This design was run with a modified .lib file in place of the original IHP SG13G2 PDK's. Gate delays, capacitances and power were changed (see the excerpt below), so these are not the results of the original IHP SG13G2. The PDK's .lef, .gds and wire RC files are unchanged.

**config.mk**
```make
export PLATFORM = ihp-sg13g2
export DESIGN_NAME = trap_sequencer
export DESIGN_NICKNAME = d
export VERILOG_FILES = /design/src/rtl/trap_sequencer.sv
export SDC_FILE = /design/constraint.sdc
export NUM_CORES = 1
export LEC_CHECK = 0
export CORE_MARGIN = 20
export CORE_UTILIZATION = 40
export DETAILED_ROUTE_END_ITERATION = 7
export DONT_BUFFER_PORTS = 1
export LIB_FILES = /design/modified/sg13g2_stdcell_typ_1p20V_25C.lib
export SKIP_LAST_GASP = 1
export SYNTH_ARGS = -nofsm -noshare
export SYNTH_HDL_FRONTEND = slang
export SYNTH_SLANG_ARGS = --single-unit
```
**constraint.sdc**
```tcl
create_clock -name clk -period 2 [get_ports clk]
set_input_delay 0.2 -clock clk [delete_from_list [all_inputs] [get_ports clk]]
set_output_delay 0.2 -clock clk [all_outputs]
set_load 0.01 [all_outputs]
```
**src/rtl/trap_sequencer.sv**
```systemverilog
// Trap entry/exit sequencer: pushes the resume PC to RA on trap, pops it on reti, redirects fetch.
// Entry takes 3 cycles from accept to redirect with grant held; waits indefinitely in WAIT_* while bus_gnt is low.
module trap_sequencer #(
    parameter logic [31:0] TRAMP_ADDR = 32'h0000_2000,
    parameter logic [31:0] RA_ADDR    = 32'hffff_ffff,
    parameter int          MAX_DEPTH  = 32,
    parameter int          HOLDOFF    = 2,
    parameter int          RD_LAT     = 2
) (
    input  logic        clk,
    input  logic        reset_n,
    input  logic        trap,
    input  logic        reti,
    input  logic [31:0] core_pc,
    output logic        halt,
    output logic        redir_valid,
    output logic [31:0] redir_pc,
    output logic        bus_req,
    input  logic        bus_gnt,
    output logic        strobe,
    output logic        rw,
    output logic [31:0] d_addr,
    output logic [31:0] d_wdata,
    input  logic [31:0] d_rdata,
    output logic [5:0]  depth,
    output logic        err
);

    typedef enum logic [2:0] {
        IDLE, WAIT_E, PUSH, ENTER, WAIT_X, POP, RDWAIT, EXIT
    } state_t;

    state_t      state;
    logic [7:0]  holdoff;
    logic [7:0]  lat_cnt;
    logic        reti_pend;
    logic [31:0] ret_reg;

    logic trap_live;
    logic want_exit;
    logic full;

    assign trap_live = trap && (holdoff == 8'd0);
    assign want_exit = reti || reti_pend;
    assign full      = (depth == 6'(MAX_DEPTH));

    always_ff @(posedge clk) begin
        if (!reset_n) begin
            state       <= IDLE;
            halt        <= 1'b0;
            redir_valid <= 1'b0;
            redir_pc    <= 32'd0;
            bus_req     <= 1'b0;
            strobe      <= 1'b0;
            rw          <= 1'b0;
            d_addr      <= 32'd0;
            d_wdata     <= 32'd0;
            depth       <= 6'd0;
            err         <= 1'b0;
            holdoff     <= 8'd0;
            lat_cnt     <= 8'd0;
            reti_pend   <= 1'b0;
            ret_reg     <= 32'd0;
        end else begin
            if (holdoff != 8'd0)
                holdoff <= holdoff - 8'd1;
            if (reti)
                reti_pend <= 1'b1;

            case (state)
                IDLE: begin
                    if (trap_live && !full) begin
                        // A reti arriving now stays pending and is served after this frame is pushed.
                        ret_reg <= core_pc;
                        halt    <= 1'b1;
                        bus_req <= 1'b1;
                        state   <= WAIT_E;
                    end else begin
                        if (trap_live && full)
                            err <= 1'b1;
                        if (want_exit) begin
                            reti_pend <= 1'b0;
                            if (depth != 6'd0) begin
                                halt    <= 1'b1;
                                bus_req <= 1'b1;
                                state   <= WAIT_X;
                            end else begin
                                err <= 1'b1;
                            end
                        end
                    end
                end
                WAIT_E: begin
                    if (bus_gnt) begin
                        strobe  <= 1'b1;
                        rw      <= 1'b1;
                        d_addr  <= RA_ADDR;
                        d_wdata <= ret_reg;
                        state   <= PUSH;
                    end
                end
                PUSH: begin
                    strobe      <= 1'b0;
                    redir_valid <= 1'b1;
                    redir_pc    <= TRAMP_ADDR;
                    state       <= ENTER;
                end
                ENTER: begin
                    redir_valid <= 1'b0;
                    depth       <= depth + 6'd1;
                    holdoff     <= 8'(HOLDOFF);
                    bus_req     <= 1'b0;
                    halt        <= 1'b0;
                    state       <= IDLE;
                end
                WAIT_X: begin
                    if (bus_gnt) begin
                        strobe <= 1'b1;
                        rw     <= 1'b0;
                        d_addr <= RA_ADDR;
                        state  <= POP;
                    end
                end
                POP: begin
                    strobe  <= 1'b0;
                    lat_cnt <= 8'(RD_LAT - 1);
                    state   <= RDWAIT;
                end
                RDWAIT: begin
                    // Read data is valid in the cycle RD_LAT after the pop strobe.
                    if (lat_cnt == 8'd0) begin
                        ret_reg     <= d_rdata;
                        redir_valid <= 1'b1;
                        redir_pc    <= d_rdata;
                        state       <= EXIT;
                    end else begin
                        lat_cnt <= lat_cnt - 8'd1;
                    end
                end
                EXIT: begin
                    redir_valid <= 1'b0;
                    depth       <= depth - 6'd1;
                    bus_req     <= 1'b0;
                    halt        <= 1'b0;
                    state       <= IDLE;
                end
                default: state <= IDLE;
            endcase
        end
    end

endmodule

```
**ihp-sg13g2_excerpts/config.mk**
```make
# From ihp-sg13g2/config.mk (excerpt)
# A value set with ?= is a default, which the design's own settings replace.
export DONT_USE_CELLS += \
sg13g2_lgcp_1 \
sg13g2_sighold \
sg13g2_slgcp_1 \
sg13g2_dfrbp_2
export IO_PLACER_V ?= Metal2
export IO_PLACER_H ?= Metal3
export MIN_ROUTING_LAYER    ?= Metal2
export MAX_ROUTING_LAYER    ?= Metal5
```
**ihp-sg13g2_excerpts/tech.lef**
```lef
# From ihp-sg13g2/lef/sg13g2_tech.lef (excerpt)
LAYER Metal2
  TYPE ROUTING ;
  DIRECTION VERTICAL ;
  PITCH 0.48 ;
  WIDTH 0.20 ;
END Metal2
LAYER Metal3
  TYPE ROUTING ;
  DIRECTION HORIZONTAL ;
  PITCH 0.42 ;
  WIDTH 0.20 ;
END Metal3
LAYER Metal4
  TYPE ROUTING ;
  DIRECTION VERTICAL ;
  PITCH 0.48 ;
  WIDTH 0.20 ;
END Metal4
LAYER Metal5
  TYPE ROUTING ;
  DIRECTION HORIZONTAL ;
  PITCH 0.42 ;
  WIDTH 0.20 ;
END Metal5
# From ihp-sg13g2/lef/sg13g2_stdcell.lef (excerpt)
SITE CoreSite
  CLASS CORE ;
  SIZE 0.48 BY 3.78 ;
END CoreSite
```
**ihp-sg13g2_excerpts/setRC.tcl**
```tcl
# From ihp-sg13g2/setRC.tcl (excerpt)
# Resistance in kohm and capacitance in pF, per um of wire. Final timing uses extracted values instead.
set_layer_rc -layer Metal2 -resistance 2.53519E-03 -capacitance 1.69121E-04
set_layer_rc -layer Metal3 -resistance 1.54329E-03 -capacitance 1.82832E-04
set_layer_rc -layer Metal4 -resistance 6.31424E-04 -capacitance 1.66454E-04
set_layer_rc -layer Metal5 -resistance 6.84051E-04 -capacitance 8.57431E-05
set_wire_rc -signal -resistance 2.07259E-03 -capacitance 1.73072E-04
set_wire_rc -clock -resistance 2.48603E-03 -capacitance 1.44812E-04
```
**ihp-sg13g2_excerpts/modified/cells.lib**
```liberty
/* Modified .lib (not the original IHP SG13G2 values) */
/* Excerpt of the modified library that the flow read. Cells: for some kinds of gate, the type with
   the most total area after synthesis of the first run. It also covers part of the worst setup path
   after synthesis of the first run. Some of that path's arcs have their delay table, with only the
   index points near the path's slews and loads. Further tables are examples, with their first few
   index points only. Everything else is left out. */
/* /design/modified/sg13g2_stdcell_typ_1p20V_25C.lib (modified) */
library (sg13g2_stdcell_typ_1p20V_25C) {
  delay_model : table_lookup;
  capacitive_load_unit (1,pf);
  leakage_power_unit : "1pW";
  time_unit : "1ns";
  voltage_unit : "1V";
  nom_voltage : 1.2;
  power_lut_template (POWER_7x7ds1) {
    variable_1 : input_transition_time;
    variable_2 : total_output_net_capacitance;
  }
  lu_table_template (TIMING_DELAY_7x7ds1) {
    variable_1 : input_net_transition;
    variable_2 : total_output_net_capacitance;
  }
  power_lut_template (passive_POWER_7x1ds1) {
    variable_1 : input_transition_time;
  }
  cell (sg13g2_a21oi_1) {
    area : 9.072;
    cell_leakage_power : 119.056;
    pin (Y) {
      direction : "output";
      function : "!((A1*A2)+B1)";
      timing () {
        related_pin : "A1";
        timing_sense : negative_unate;
        timing_type : combinational;
        cell_rise (TIMING_DELAY_7x7ds1) {
          index_1 ("0.0186, 0.0966");
          index_2 ("0.001, 0.0234");
          values ( \
            "0.0394046, 0.150111", \
            "0.0610242, 0.177376" \
          );
        }
      }
    }
    pin (A1) {
      direction : "input";
      capacitance : 0.00301392;
    }
    pin (A2) {
      direction : "input";
      capacitance : 0.00304949;
    }
    pin (B1) {
      direction : "input";
      capacitance : 0.00287829;
    }
  }
  cell (sg13g2_and2_1) {
    area : 9.072;
    cell_leakage_power : 85.3182;
    pin (X) {
      direction : "output";
      function : "(A*B)";
      timing () {
        related_pin : "B";
        timing_sense : positive_unate;
        timing_type : combinational;
        cell_fall (TIMING_DELAY_7x7ds1) {
          index_1 ("0.0186, 0.0966, 0.174");
          index_2 ("0.001, 0.0234, 0.039");
          values ( \
            "0.0811071, 0.155714, 0.201984", \
            "0.128523, 0.204622, 0.251082", \
            "0.159538, 0.237417, 0.284035" \
          );
        }
      }
    }
    pin (A) {
      direction : "input";
      capacitance : 0.00249171;
    }
    pin (B) {
      direction : "input";
      capacitance : 0.0024854;
    }
  }
  cell (sg13g2_buf_1) {
    area : 7.2576;
    cell_leakage_power : 113.627;
    pin (X) {
      direction : "output";
      function : "A";
    }
    pin (A) {
      direction : "input";
      capacitance : 0.0026708;
    }
  }
  cell (sg13g2_buf_4) {
    area : 14.5152;
    pin (X) {
      direction : "output";
      function : "A";
      timing () {
        related_pin : "A";
        timing_sense : positive_unate;
        timing_type : combinational;
        cell_fall (TIMING_DELAY_7x7ds1) {
          index_1 ("0.0186, 0.0966, 0.174");
          index_2 ("0.001, 0.0936");
          values ( \
            "0.0680646, 0.138044", \
            "0.108831, 0.17991", \
            "0.135732, 0.209085" \
          );
        }
      }
    }
    pin (A) {
      direction : "input";
      capacitance : 0.00436854;
    }
  }
  cell (sg13g2_dfrbpq_1) {
    area : 48.9888;
    cell_leakage_power : 321.625;
    pin (Q) {
      direction : "output";
      function : "IQ";
      timing () {
        related_pin : "CLK";
        timing_sense : non_unate;
        timing_type : rising_edge;
        cell_rise (TIMING_DELAY_7x7ds1) {
          index_1 ("0.0186, 0.0966");
          index_2 ("0.001, 0.0234");
          values ( \
            "0.131302, 0.186107", \
            "0.162862, 0.21815" \
          );
        }
      }
    }
    pin (CLK) {
      direction : "input";
      capacitance : 0.00401604;
      internal_power () {
        rise_power (passive_POWER_7x1ds1) {
          index_1 ("0.0186, 0.0966");
          values ( \
            "0.00784323, 0.00756895" \
          );
        }
      }
    }
    pin (D) {
      direction : "input";
      capacitance : 0.00205845;
    }
    pin (RESET_B) {
      direction : "input";
      capacitance : 0.00737566;
    }
    ff (IQ,IQN) {
      clear : "RESET_B'";
      clocked_on : "CLK";
      next_state : "D";
    }
  }
  cell (sg13g2_inv_1) {
    area : 5.4432;
    cell_leakage_power : 45.3623;
    pin (Y) {
      direction : "output";
      function : "!(A)";
      timing () {
        related_pin : "A";
        timing_sense : negative_unate;
        timing_type : combinational;
        cell_rise (TIMING_DELAY_7x7ds1) {
          index_1 ("0.0186, 0.0966");
          index_2 ("0.001, 0.0234, 0.039");
          values ( \
            "0.0166574, 0.0687665, 0.103791", \
            "0.0322651, 0.103177, 0.139597" \
          );
        }
      }
    }
    pin (A) {
      direction : "input";
      capacitance : 0.00418648;
    }
  }
  cell (sg13g2_mux2_1) {
    area : 18.144;
    cell_leakage_power : 302.997;
    pin (X) {
      direction : "output";
      function : "(!S*A0)+(S*A1)";
      timing () {
        related_pin : "A0";
        timing_sense : positive_unate;
        timing_type : combinational;
        cell_rise (TIMING_DELAY_7x7ds1) {
          index_1 ("0.0186, 0.0966, 0.174");
          index_2 ("0.001, 0.0234");
          values ( \
            "0.0824283, 0.156109", \
            "0.119481, 0.193509", \
            "0.144695, 0.219655" \
          );
        }
      }
      internal_power () {
        related_pin : "S";
        rise_power (POWER_7x7ds1) {
          index_1 ("0.0186, 0.0966, 0.174");
          index_2 ("0.001, 0.0234, 0.039");
          values ( \
            "0.00744295, 0.00775504, 0.00777759", \
            "0.00736805, 0.00766432, 0.00771221", \
            "0.00734247, 0.00758068, 0.00763119" \
          );
        }
      }
    }
    pin (A0) {
      direction : "input";
      capacitance : 0.00311422;
    }
    pin (A1) {
      direction : "input";
      capacitance : 0.00323076;
    }
    pin (S) {
      direction : "input";
      capacitance : 0.00565635;
    }
  }
  cell (sg13g2_nand3_1) {
    area : 9.072;
    cell_leakage_power : 100.263;
    pin (Y) {
      direction : "output";
      function : "!(A*B*C)";
      timing () {
        related_pin : "C";
        timing_sense : negative_unate;
        timing_type : combinational;
        cell_fall (TIMING_DELAY_7x7ds1) {
          index_1 ("0.0966, 0.174, 0.3294");
          index_2 ("0.001, 0.0234");
          values ( \
            "0.0654854, 0.176773", \
            "0.0789123, 0.197645", \
            "0.0973667, 0.233389" \
          );
        }
      }
      internal_power () {
        related_pin : "C";
        rise_power (POWER_7x7ds1) {
          index_1 ("0.0186, 0.0966");
          index_2 ("0.001, 0.0234");
          values ( \
            "0.00158329, 0.00159132", \
            "0.00144036, 0.00151949" \
          );
        }
      }
    }
    pin (A) {
      direction : "input";
      capacitance : 0.00308135;
    }
    pin (B) {
      direction : "input";
      capacitance : 0.00322015;
    }
    pin (C) {
      direction : "input";
      capacitance : 0.00318771;
    }
  }
  cell (sg13g2_nor2_1) {
    area : 7.2576;
    cell_leakage_power : 82.9235;
    pin (Y) {
      direction : "output";
      function : "!(A+B)";
    }
    pin (A) {
      direction : "input";
      capacitance : 0.00419614;
    }
    pin (B) {
      direction : "input";
      capacitance : 0.0040283;
    }
  }
  cell (sg13g2_nor4_2) {
    area : 21.7728;
    pin (Y) {
      direction : "output";
      function : "!(A+B+C+D)";
      timing () {
        related_pin : "C";
        timing_sense : negative_unate;
        timing_type : combinational;
        cell_rise (TIMING_DELAY_7x7ds1) {
          index_1 ("0.0186, 0.0966");
          index_2 ("0.001, 0.0468");
          values ( \
            "0.08783, 0.351846", \
            "0.110558, 0.376924" \
          );
        }
      }
    }
    pin (A) {
      direction : "input";
      capacitance : 0.00794725;
    }
    pin (B) {
      direction : "input";
      capacitance : 0.00788968;
    }
    pin (C) {
      direction : "input";
      capacitance : 0.00782744;
    }
    pin (D) {
      direction : "input";
      capacitance : 0.00763688;
    }
  }
  cell (sg13g2_o21ai_1) {
    area : 9.072;
    cell_leakage_power : 149.435;
    pin (Y) {
      direction : "output";
      function : "!((A1+A2)*B1)";
      timing () {
        related_pin : "A1";
        timing_sense : negative_unate;
        timing_type : combinational;
        cell_rise (TIMING_DELAY_7x7ds1) {
          index_1 ("0.0186, 0.0966");
          index_2 ("0.001, 0.0234");
          values ( \
            "0.0594889, 0.199028", \
            "0.08486, 0.227868" \
          );
        }
      }
    }
    pin (A1) {
      direction : "input";
      capacitance : 0.00394471;
    }
    pin (A2) {
      direction : "input";
      capacitance : 0.0039085;
    }
    pin (B1) {
      direction : "input";
      capacitance : 0.00375527;
    }
  }
  cell (sg13g2_or3_1) {
    area : 12.7008;
    cell_leakage_power : 131.677;
    pin (X) {
      direction : "output";
      function : "(A+B+C)";
      timing () {
        related_pin : "A";
        timing_sense : positive_unate;
        timing_type : combinational;
        cell_rise (TIMING_DELAY_7x7ds1) {
          index_1 ("0.0186, 0.0966");
          index_2 ("0.001, 0.0234, 0.039");
          values ( \
            "0.0645564, 0.132197, 0.175907", \
            "0.105442, 0.173477, 0.217147" \
          );
        }
      }
    }
    pin (A) {
      direction : "input";
      capacitance : 0.00274988;
    }
    pin (B) {
      direction : "input";
      capacitance : 0.00267929;
    }
    pin (C) {
      direction : "input";
      capacitance : 0.00254726;
    }
  }
  cell (sg13g2_tiehi) {
    area : 7.2576;
    cell_leakage_power : 51.6788;
    pin (L_HI) {
      direction : "output";
      function : "1";
    }
  }
  cell (sg13g2_xnor2_1) {
    area : 14.5152;
    cell_leakage_power : 120.756;
    pin (Y) {
      direction : "output";
      function : "!(A^B)";
      timing () {
        related_pin : "A";
        timing_sense : non_unate;
        timing_type : combinational;
        cell_rise (TIMING_DELAY_7x7ds1) {
          index_1 ("0.0186, 0.0966");
          index_2 ("0.001, 0.0234");
          values ( \
            "0.0440608, 0.150996", \
            "0.0663696, 0.177052" \
          );
        }
      }
    }
    pin (A) {
      direction : "input";
      capacitance : 0.00697102;
    }
    pin (B) {
      direction : "input";
      capacitance : 0.0063095;
    }
  }
}
```
# results with the modified .lib
**Cells and area after synthesis of the first run, for the excerpt's cell types**

Instances and area:

| cell type | count | area of all instances (um2) |
|---|---|---|
| dfrbpq_1 | 128 | 6270.6 |
| mux2_1 | 66 | 1197.5 |
| nand3_1 | 72 | 653.2 |
| o21ai_1 | 72 | 653.2 |
| buf_1 | 69 | 500.8 |
| and2_1 | 36 | 326.6 |
| nor2_1 | 28 | 203.2 |
| a21oi_1 | 16 | 145.2 |
| buf_4 | 10 | 145.2 |
| xnor2_1 | 7 | 101.6 |
| or3_1 | 4 | 50.8 |
| nor4_2 | 2 | 43.5 |
| inv_1 | 5 | 27.2 |
| tiehi | 1 | 7.3 |
| other types (16) | 140 | 1378.8 |
| total | 656 | 11704.6 |

**Worst setup path after synthesis of the first run, arc by arc**

No wires, ideal clock.

- Path kind: register -> register
- Clock arrival at the launching flip-flop: 0.0000 ns

Arcs:

| cell type | timing arc | transitions | slew at the input (ns) | fanout | load (pF) | cell delay (ns) | arrival at the output (ns) |
|---|---|---|---|---|---|---|---|
| dfrbpq_1 | CLK -> Q | rise -> rise | 0.0000 | 1 | 0.0046 | 0.1324 | 0.1324 |
| buf_4 | A -> X | rise -> rise | 0.0259 | 10 | 0.0338 | 0.1107 | 0.2432 |
| nand3b_1 | B -> Y | rise -> fall | 0.0550 | 1 | 0.0042 | 0.0693 | 0.3125 |
| buf_4 | A -> X | fall -> fall | 0.0517 | 9 | 0.0407 | 0.1156 | 0.4281 |
| nor4_2 | C -> Y | fall -> rise | 0.0502 | 2 | 0.0066 | 0.1297 | 0.5578 |
| nand3_1 | C -> Y | rise -> fall | 0.1155 | 1 | 0.0042 | 0.0848 | 0.6426 |
| buf_4 | A -> X | fall -> fall | 0.0568 | 6 | 0.0165 | 0.0998 | 0.7424 |
| and2_1 | B -> X | fall -> fall | 0.0315 | 1 | 0.0042 | 0.0996 | 0.8420 |
| buf_4 | A -> X | fall -> fall | 0.0329 | 5 | 0.0375 | 0.1032 | 0.9452 |
| buf_8 | A -> X | fall -> fall | 0.0472 | 10 | 0.0384 | 0.0980 | 1.0432 |
| o21ai_1 | A1 -> Y | fall -> rise | 0.0335 | 1 | 0.0020 | 0.0709 | 1.1140 |

- Arrival: 1.1140 ns
- Data required time: 1.8934 ns
- Setup slack: 0.7794 ns

# results with the modified .lib
==> run_results.csv, run 1 <==
group,metric,value,unit
yosys,synth_area_leaders,"dfrbpq_1 54%, mux2_1 10%, nand3_1 5.6%",
worst_setup_path,worstSetupStartpointType,"flip-flop",
worst_setup_path,endpoint_kind,"flip-flop",
global_routing,metal3_usage,11.4,%
finish,fillers,1488,
yosys,synth_ff_type,"dfrbpq_1",
yosys,synth_xor_area_share,1.24,%
finish,drive_above_1_share,6.87,%
worst_setup_path,cp_slowest_stage_delay,0.42,ns
global_routing,grt_pass1_vias,5442,
finish,final_nets,1003,
floorplanning,coreArea,28400,µm²
sta,drv_fanout,1,
finish,syn_to_final_growth,35.0,%
power,power_density,413,nW/µm²
worst_setup_path,critPathKind,"flip-flop to flip-flop",
status,outcome,"finished with violations",
drt,drt-initial-drc-count,251,
place,gp_congestion,0.523,
floorplanning,start_util,41.2,%
global_routing,grt_max_degree,80,
yosys,ys_seq_elements,128,
status,violations,"hold timing, fanout limit",
place,postPlaceCellArea,12200,µm²
floorplanning,fp-row-count,44,
yosys,syn_area,11700,µm²
global_routing,gr-usage-metal4,0.526,%
yosys,synth_comb_area_leader,"simple AND/OR/NAND/NOR gates",
finish,n_antenna_cell,0,
yosys,synth_warnings,1,
cts,clock_sinks,128,
cts,cts_tree,"built",
worst_setup_path,crit_chain,"nand3b_1 > buf_2 > buf_2 > mux2_1 > nand2_1 > dlygate4sd3_1 > o21ai_1 > dlygate4sd3_1",
cts,clk_latency,0.44,ns
worst_setup_path,cp.required,2.33,ns
min_path,min_path_type,"primary input to flip-flop",
global_routing,track_usage,8.09,%
finish,multi_input_area,4620,µm²
drt,avgRoutedWirePerCell,30.4,µm
drt,drcViolationCount,0,
power,vdd_drop_max,8.25,mV
worst_setup_path,cp_max_fo,6,
finish,regArea,6270,µm²
drt,wl,28.3,mm
sta,min_period_over_period,93.4,%
floorplanning,taps,0,
cts,clockBufferDepth,3,
cts,htreeDepth,5,
yosys,synthSimpleGateAreaFrac,20.3,%
place,numPortBuffers,0,
floorplanning,dieArea,44500,µm²
global_routing,grt_pass1_wl,40.8,mm
cts,clock-root-buffer,"buf_8",
cts,cts_buffers,49,
place,dp.final_hpwl,18.6,mm
cts,clkSlewWorstSetupHoldPaths,0.03,ns
sta,drv_slew,0,
drt,vias,5662,
sta,skew,0.00966,ns
yosys,synth.top_cell.area_share,53.6,%
sta,tns,0,ns
sta,hold_slack,-0.0394,ns
flow_run,maxCapViolCount,0,
yosys,syn_avg_cell_area,17.8,µm²
sta,maxSlewHeadroom,85.1,%
global_routing,grt.busiest_layer,"Metal2",
drt,viasPerCell,6.08,
global_routing,antenna_found_initial,0,
yosys,synthCells,656,
floorplanning,io_pins,177,
sta,hold_violations,10,
worst_setup_path,worst_ep_arrival_time,2.20,ns
sta,fmax,0.536,GHz
yosys,ys_seq_area_share,53.6,%
yosys,yosys.area.top_type,"dfrbpq_1",
worst_setup_path,critPathSlowestCell,"dlygate4sd3_1",
global_routing,gr-total-overflow,0,
yosys,synth_cell_types,30,
floorplanning,die_x,211,µm
yosys,yosys-mux-area-fraction,10.2,%
yosys,synth_compound_area_share,7.67,%
drt,dr.pass1.iters,4,
sta,post-route-min-period,1.87,ns
sta,worstMarginPinSlew,0.373,ns
power,power_leakage,823,nW
sta,setup_violations,0,
sta,rsz0062_at_grt,"false",
drt,detail-route-antenna-nets,0,
floorplanning,fp.dieH,211,µm
global_routing,grtUsagemetal2,21.7,%
finish,fin_area,15800,µm²
## cell usage in the layout (no fill, tap or decap), types with 27 or more instances in the layout
cell / instances
buf_1: 62
and2_1: 36
nand2_1: 46
dlygate4sd3_1: 115
mux2_1: 66
nand4_1: 35
dfrbpq_1: 128
nand3_1: 72
o21ai_1: 72
tiehi: 128
buf_8: 33
nor2_1: 27
## timing repair
action / in CTS / in global routing
setup endpoints to repair: 0 / 20
hold buffers: 115 / 0
endpoints found under the hold margin: 96 / 0
gates resized for setup: 0 / 5
setup buffers: 0 / 6
## cells by family after synthesis
| kind of cell | after synthesis |
|---|---|
| AND/OR/NAND/NOR | 261 |
| flip-flops | 128 |
| AO/OA/AOI/OAI | 96 |
| buffers and inverters | 94 |
| multiplexers | 66 |
| XOR/XNOR | 10 |
| other | 1 |
## worst max-delay path, delay by kind of cell (launching register included)
kind            cells  cell delay, ns
buf+inv             4            1.14
compound gates      1            0.08
simple gates        2            0.18
mux                 1            0.16
flops               1            0.21
## power breakdown
part           internal, mW  switching, mW  total, mW
logic                 0.326          0.629      0.955
clock network          1.57           1.14       2.71
registers              2.71          0.141       2.85
## metrics by stage
step / setup slack (ns) / instances / util, % / power (mW)
after floorplan: 0.779 / 783 / - / 3.57
after global placement: 0.380 / 747 / 43.1 / 3.65
after detailed placement: 0.344 / 747 / 43.1 / 3.68
after CTS: 0.0342 / 911 / 55.0 / 6.51
after global routing: 0.0304 / 932 / 55.6 / 6.79
final: 0.133 / 932 / 55.6 / 6.52
## final timing paths
check / startpoint / endpoint / slack [ns] / depth (start not counted)
max reg2reg: state[2] / ret_reg[9] / 0.13 / 8
max: state[2] / ret_reg[9] / 0.13 / 8
min: reset_n / lat_cnt[5] / -0.04 / 2
min reg2reg: ret_reg[3] / ret_reg[3] / 0.25 / 2
## synth_stat cells, types with 4 or more instances
cell type,number
buf_2,7
nand4_1,35
nor2_1,28
inv_1,5
buf_4,10
nand2b_1,6
or3_1,4
nor3_1,10
nand3b_1,5
and2_1,36
nand3_1,72
a21oi_1,16
o21ai_1,72
xnor2_1,7
dfrbpq_1,128
buf_1,69
mux2_1,66
nor2b_1,8
nand2_1,46
## cell type report
class / instances / area share [%]
Inverter: 5 / 0.172
Timing Repair Buffer: 189 / 15.5
Multi-Input combinational cell: 433 / 29.3
Sequential cell: 128 / 39.7
Tie cell: 128 / 5.88
Clock buffer: 49 / 9.52
## routing by layer
layer   wire length (µm)  share of wire (%)  vias up
Metal5                28              0.099        -
Metal3             11300                 40      249
Metal1                 -                  -     2806
Metal4              1700                6.0        2
Metal2             15300                 54     2605
Power figures use the tool's default switching activity.
==> run 2, diff against run 1 <==
Settings changed: MAX_ROUTING_LAYER set to Metal4.
Clock period 2 ns to 1.5 ns, I/O delays scaled along.
# results with the modified .lib
==> run_results.csv, run 2 (synthesis gave the netlist of run 1 again) <==
group,metric,value,unit
worst_setup_path,worst_ep_arrival_time,1.74,ns
drt,wl,25.3,mm
finish,fin_area,15100,µm²
drt,metal3_length,10.4,mm
place,postPlaceCellArea,12400,µm²
worst_setup_path,regToRegSetupSlack,0.09,ns
worst_setup_path,cp.required,1.83,ns
drt,avgRoutedWirePerCell,28.9,µm
sta,drv_slew,0,
floorplanning,dieArea,44500,µm²
power,power_leakage,851,nW
power,switching_share,29.0,%
cts,cts_tree,"built",
sta,hold_violations,96,
finish,fillers,1506,
drt,vias,5248,
cts,clock_sinks,128,
power,power_density,574,nW/µm²
min_path,whs_endpoint,"redir_pc[25]",
drt,drt-initial-drc-count,325,
flow_run,maxCapViolCount,0,
floorplanning,die_x,211,µm
global_routing,grt_pass1_vias,5209,
power,intPower,6.15,mW
min_path,min_path_type,"primary input to flip-flop",
sta,skew,0.00760,ns
sta,setup_violations,0,
place,numPortBuffers,0,
cts,clkSlewWorstSetupHoldPaths,0.03,ns
drt,drt-metal2-wl,13.7,mm
sta,post-route-min-period,1.41,ns
worst_setup_path,cp_max_fo,8,
worst_setup_path,critPathKind,"flip-flop to flip-flop",
floorplanning,io_pins,177,
finish,syn_to_final_growth,28.7,%
sta,maxSlewHeadroom,85.6,%
drt,drcViolationCount,0,
cts,clockBufferDepth,3,
drt,viasPerCell,5.99,
cts,clock-root-buffer,"buf_8",
floorplanning,start_util,41.2,%
place,dp_cells,760,
cts,clk_latency,0.44,ns
finish,layout_common_cells,"128 x dfrbpq_1, 128 x tiehi, 72 x nand3_1, 72 x o21ai_1",
power,p_comb_share,14.3,%
worst_setup_path,r2r_cells,7,
floorplanning,coreArea,28400,µm²
worst_setup_path,r2r_end,"lat_cnt[3]",
worst_setup_path,critPathSlowestCell,"dlygate4sd3_1",
worst_setup_path,r2r-start,"state[1]",
global_routing,grt_max_degree,168,
sta,min_period_over_period,93.8,%
global_routing,grt_pass1_wl,37.1,mm
drt,dr.pass1.iters,4,
power,p_clk_share,41.8,%
status,violations,"hold timing, fanout limit",
finish,fin_cells,876,
place,gp_congestion,0.653,
global_routing,track_usage,10.1,%
floorplanning,fp-row-count,44,
sta,worstMarginPinSlew,0.360,ns
floorplanning,taps,0,
sta,fmax,0.711,GHz
worst_setup_path,cp_slowest_stage_delay,0.41,ns
worst_setup_path,worstSetupStartpointType,"flip-flop",
finish,n_antenna_cell,0,
worst_setup_path,crit_chain,"nand3b_1 > buf_2 > a21o_1 > or2_1 > nand4_1 > o21ai_1 > dlygate4sd3_1",
sta,drv_fanout,1,
min_path,hold_depth,2,
power,vdd_drop_max,10.3,mV
global_routing,gr-total-overflow,0,
cts,htreeDepth,5,
finish,final_nets,947,
place,dp.final_hpwl,18.0,mm
drt,wl_metal4,1.22,mm
drt,detail-route-antenna-nets,0,
power,switchingPower,2.51,mW
power,design_power_total,8.66,mW
floorplanning,fp.dieH,211,µm
cts,cts_buffers,49,
min_path,min_from,"reset_n",
global_routing,antenna_found_initial,0,
sta,hold_slack,-0.161,ns
worst_setup_path,endpoint_kind,"flip-flop",
power,power_frac_seq,43.8,%
status,outcome,"finished with violations",
finish,drive_above_1_share,9.59,%
## run 2: critical path, delay by kind of cell (launching register included)
kind | cells | cell delay (ns)
buf+inv | 2 | 0.60
flops | 1 | 0.18
simple gates | 3 | 0.33
compound gates | 2 | 0.17
## run 2: per-layer routing
metal	vias up	track usage [%]	part of all wire, %
Metal4	0	0.496	4.8
Metal1	2684	-	-
Metal3	171	10.9	41
Metal2	2393	18.8	54
Metal5	-	-	0
## run 2: cell type report
class	instances	area (µm²)	area share, %
Timing Repair Buffer	133	1690	11.2
Sequential cell	128	6270	41.6
Inverter	5	27.2	0.181
Multi-Input combinational cell	433	4640	30.8
Tie cell	128	929	6.17
Clock buffer	49	1500	9.98
## run 2: worst max path at each step
stage	start	endpoint	slack, ns	depth (start not counted)
final	state[1]	lat_cnt[3]	0.09	7
after global routing	state[2]	redir_pc[8]	-0.01	7
after CTS	lat_cnt[0]	redir_pc[0]	0.03	7
after detailed placement	state[2]	redir_pc[1]	0.08	7
after global placement	state[2]	redir_pc[3]	0.11	7
after floorplan	state[1]	ret_reg[16]	0.28	10
## run 2: power groups by stage
stage | Sequential (mW) | Combinational (mW) | Clock (mW)
floorplan | 3.77 | 0.985 | 0
CTS | 3.80 | 1.20 | 3.66
finish | 3.80 | 1.24 | 3.62
global placement | 3.82 | 1.09 | 0
global route | 3.83 | 1.37 | 3.84
detailed placement | 3.83 | 1.13 | 0
## run 2: stage by stage
| stage | utilization [%] | setup slack [ns] | setup TNS (ns) |
|---|---|---|---|
| 3_5_place_dp | 43.8 | 0.0837 | 0 |
| 4_1_cts | 51.9 | 0.0317 | 0 |
| 6_report | 53.0 | 0.0929 | 0 |
| 5_1_grt | 53.0 | -0.0129 | -0.0150 |
| 2_1_floorplan | - | 0.279 | 0 |
| 3_3_place_gp | 43.8 | 0.111 | 0 |
## run 2: timing repair
| action | CTS | global route |
|---|---|---|
| setup endpoints to repair | 0 | 37 |
| resized for setup | 0 | 9 |
| setup buffers | 0 | 1 |
| endpoints found under the hold margin | 108 | 77 |
| hold buffers | 49 | 17 |
==> run 3, diff against run 2 <==
==> constraint.sdc (replaced) <==
create_clock -name clk -period 1.5 [get_ports clk]
set_input_delay 0.075 -clock clk [delete_from_list [all_inputs] [get_ports clk]]
set_output_delay 0.075 -clock clk [all_outputs]
set_load 0.01 [all_outputs]
# results with the modified .lib
==> run_results.csv, run 3 (synthesis gave the netlist of run 1 again) <==
group,metric,value,unit
floorplanning,fp.dieH,211,µm
finish,fillers,1488,
drt,drcViolationCount,0,
global_routing,grt_pass1_vias,5244,
global_routing,antenna_found_initial,0,
place,numPortBuffers,0,
power,p_clk_share,41.3,%
floorplanning,taps,0,
sta,maxSlewHeadroom,69.5,%
cts,clockBufferDepth,3,
floorplanning,die_x,211,µm
sta,drv_fanout,5,
drt,drt-initial-drc-count,317,
floorplanning,fp-row-count,44,
sta,fmax,0.699,GHz
drt,vias,5343,
sta,post-route-min-period,1.43,ns
global_routing,grt_pass1_wl,37.9,mm
power,vdd_drop_max,10.9,mV
worst_setup_path,regToRegSetupSlack,0.07,ns
sta,drv_slew,0,
power,power_frac_seq,43.5,%
finish,layout_common_cells,"128 x dfrbpq_1, 128 x tiehi, 84 x dlygate4sd3_1",
global_routing,gr-total-overflow,0,
finish,n_antenna_cell,0,
drt,wl,26.6,mm
worst_setup_path,cp_max_fo,7,
worst_setup_path,worstSetupStartpointType,"flip-flop",
finish,fin_area,15500,µm²
finish,final_nets,967,
flow_run,maxCapViolCount,0,
global_routing,grt_max_degree,168,
cts,cts_buffers,49,
min_path,min_path_type,"primary input to flip-flop",
floorplanning,start_util,41.2,%
place,postPlaceCellArea,12400,µm²
power,power_density,562,nW/µm²
sta,rsz0062_at_grt,"true",
place,gp_congestion,0.652,
status,outcome,"finished with violations",
status,violations,"fanout limit",
power,switchingPower,2.55,mW
floorplanning,io_pins,177,
power,design_power_total,8.73,mW
worst_setup_path,endpoint_kind,"flip-flop",
cts,clk_latency,0.44,ns
finish,syn_to_final_growth,32.7,%
worst_setup_path,worst_ep_arrival_time,1.76,ns
sta,setup_violations,0,
cts,clock_sinks,128,
sta,skew,0.00785,ns
sta,hold_violations,0,
place,dp.final_hpwl,18.2,mm
sta,worstMarginPinSlew,0.765,ns
floorplanning,coreArea,28400,µm²
drt,avgRoutedWirePerCell,29.7,µm
floorplanning,dieArea,44500,µm²
cts,postCtsSetupBuffers,0,
sta,tns,0,ns
finish,drive_above_1_share,9.82,%
power,power_leakage,839,nW
worst_setup_path,cp.required,1.83,ns
drt,viasPerCell,5.96,
drt,dr.pass1.iters,4,
power,switching_share,29.2,%
cts,clkSlewWorstSetupHoldPaths,0.03,ns
global_routing,track_usage,10.3,%
power,intPower,6.18,mW
drt,detail-route-antenna-nets,0,
worst_setup_path,critPathKind,"flip-flop to flip-flop",
power,p_comb_share,15.2,%
cts,cts_tree,"built",
sta,min_period_over_period,95.4,%
cts,htreeDepth,5,
cts,clock-root-buffer,"buf_8",
==> run 3: changes by cell type in the layout (fill, tap and decap cells not counted), sizes merged <==
cell | before | now
dlygate4sd3 | 66 | 84
buf | 116 | 118
==> run 3: path summary, 6_finish.rpt <==
path	from	to	cells after the start
max reg2reg	lat_cnt[5]	redir_pc[5]	7
min reg2reg	ret_reg[2]	ret_reg[2]	2
min	bus_gnt	d_wdata[0]	4
max	lat_cnt[5]	redir_pc[5]	7
==> run 3: per-stage QoR <==
step | std cells | util (%) | hold slack [ns] | worst slack (ns)
floorplan | 783 | - | 0.170 | 0.279
detailed placement | 759 | 43.8 | 0.174 | 0.0896
global route | 896 | 54.6 | 0.0896 | 0.00436
CTS | 861 | 52.1 | -0.224 | 0.0285
global placement | 759 | 43.8 | 0.172 | 0.115
finish | 896 | 54.6 | 0.0962 | 0.0691
==> run 3: area by class of cell <==
class                      count  area [µm²]  share of cell area [%]
sequential                   128        6270                    40.4
tie                          128         929                    5.98
inverter                       5        27.2                   0.175
timing repair buffer         153        2160                    13.9
clock buffer                  49        1500                    9.68
multi-input combinational    433        4640                    29.9
==> run 3: power by group through the flow <==
| stage | Sequential (mW) | Clock [mW] | Combinational [mW] |
|---|---|---|---|
| 2_1_floorplan | 3.77 | 0 | 0.985 |
| 3_3_place_gp | 3.82 | 0 | 1.10 |
| 3_5_place_dp | 3.83 | 0 | 1.14 |
| 4_1_cts | 3.80 | 3.64 | 1.22 |
| 5_1_grt | 3.83 | 3.82 | 1.47 |
| 6_report | 3.80 | 3.61 | 1.32 |
==> run 3: what timing repair did <==
item	in CTS	in global routing
endpoints found under the hold margin	121	73
setup endpoints to repair	0	39
hold buffers	53	36
resized for setup	0	9
==> run 3: critical path, cell delays in order (launching register included) <==
cell and delay (ns):
dfrbpq_1 0.21, nor4_2 0.19, nand2_1 0.08, a21o_2 0.18, buf_2 0.13, nand3_1 0.05
dlygate4sd3_1 0.43, o21ai_1 0.06
==> run 3: routing by layer <==
| metal | vias up | GRT usage, % | wire length, µm |
|---|---|---|---|
| Metal1 | 2738 | - | - |
| Metal2 | 2465 | 19.7 | 14700 |
| Metal3 | 140 | 10.8 | 10800 |
| Metal4 | 0 | 0.238 | 1070 |
| Metal5 | - | - | 0 |
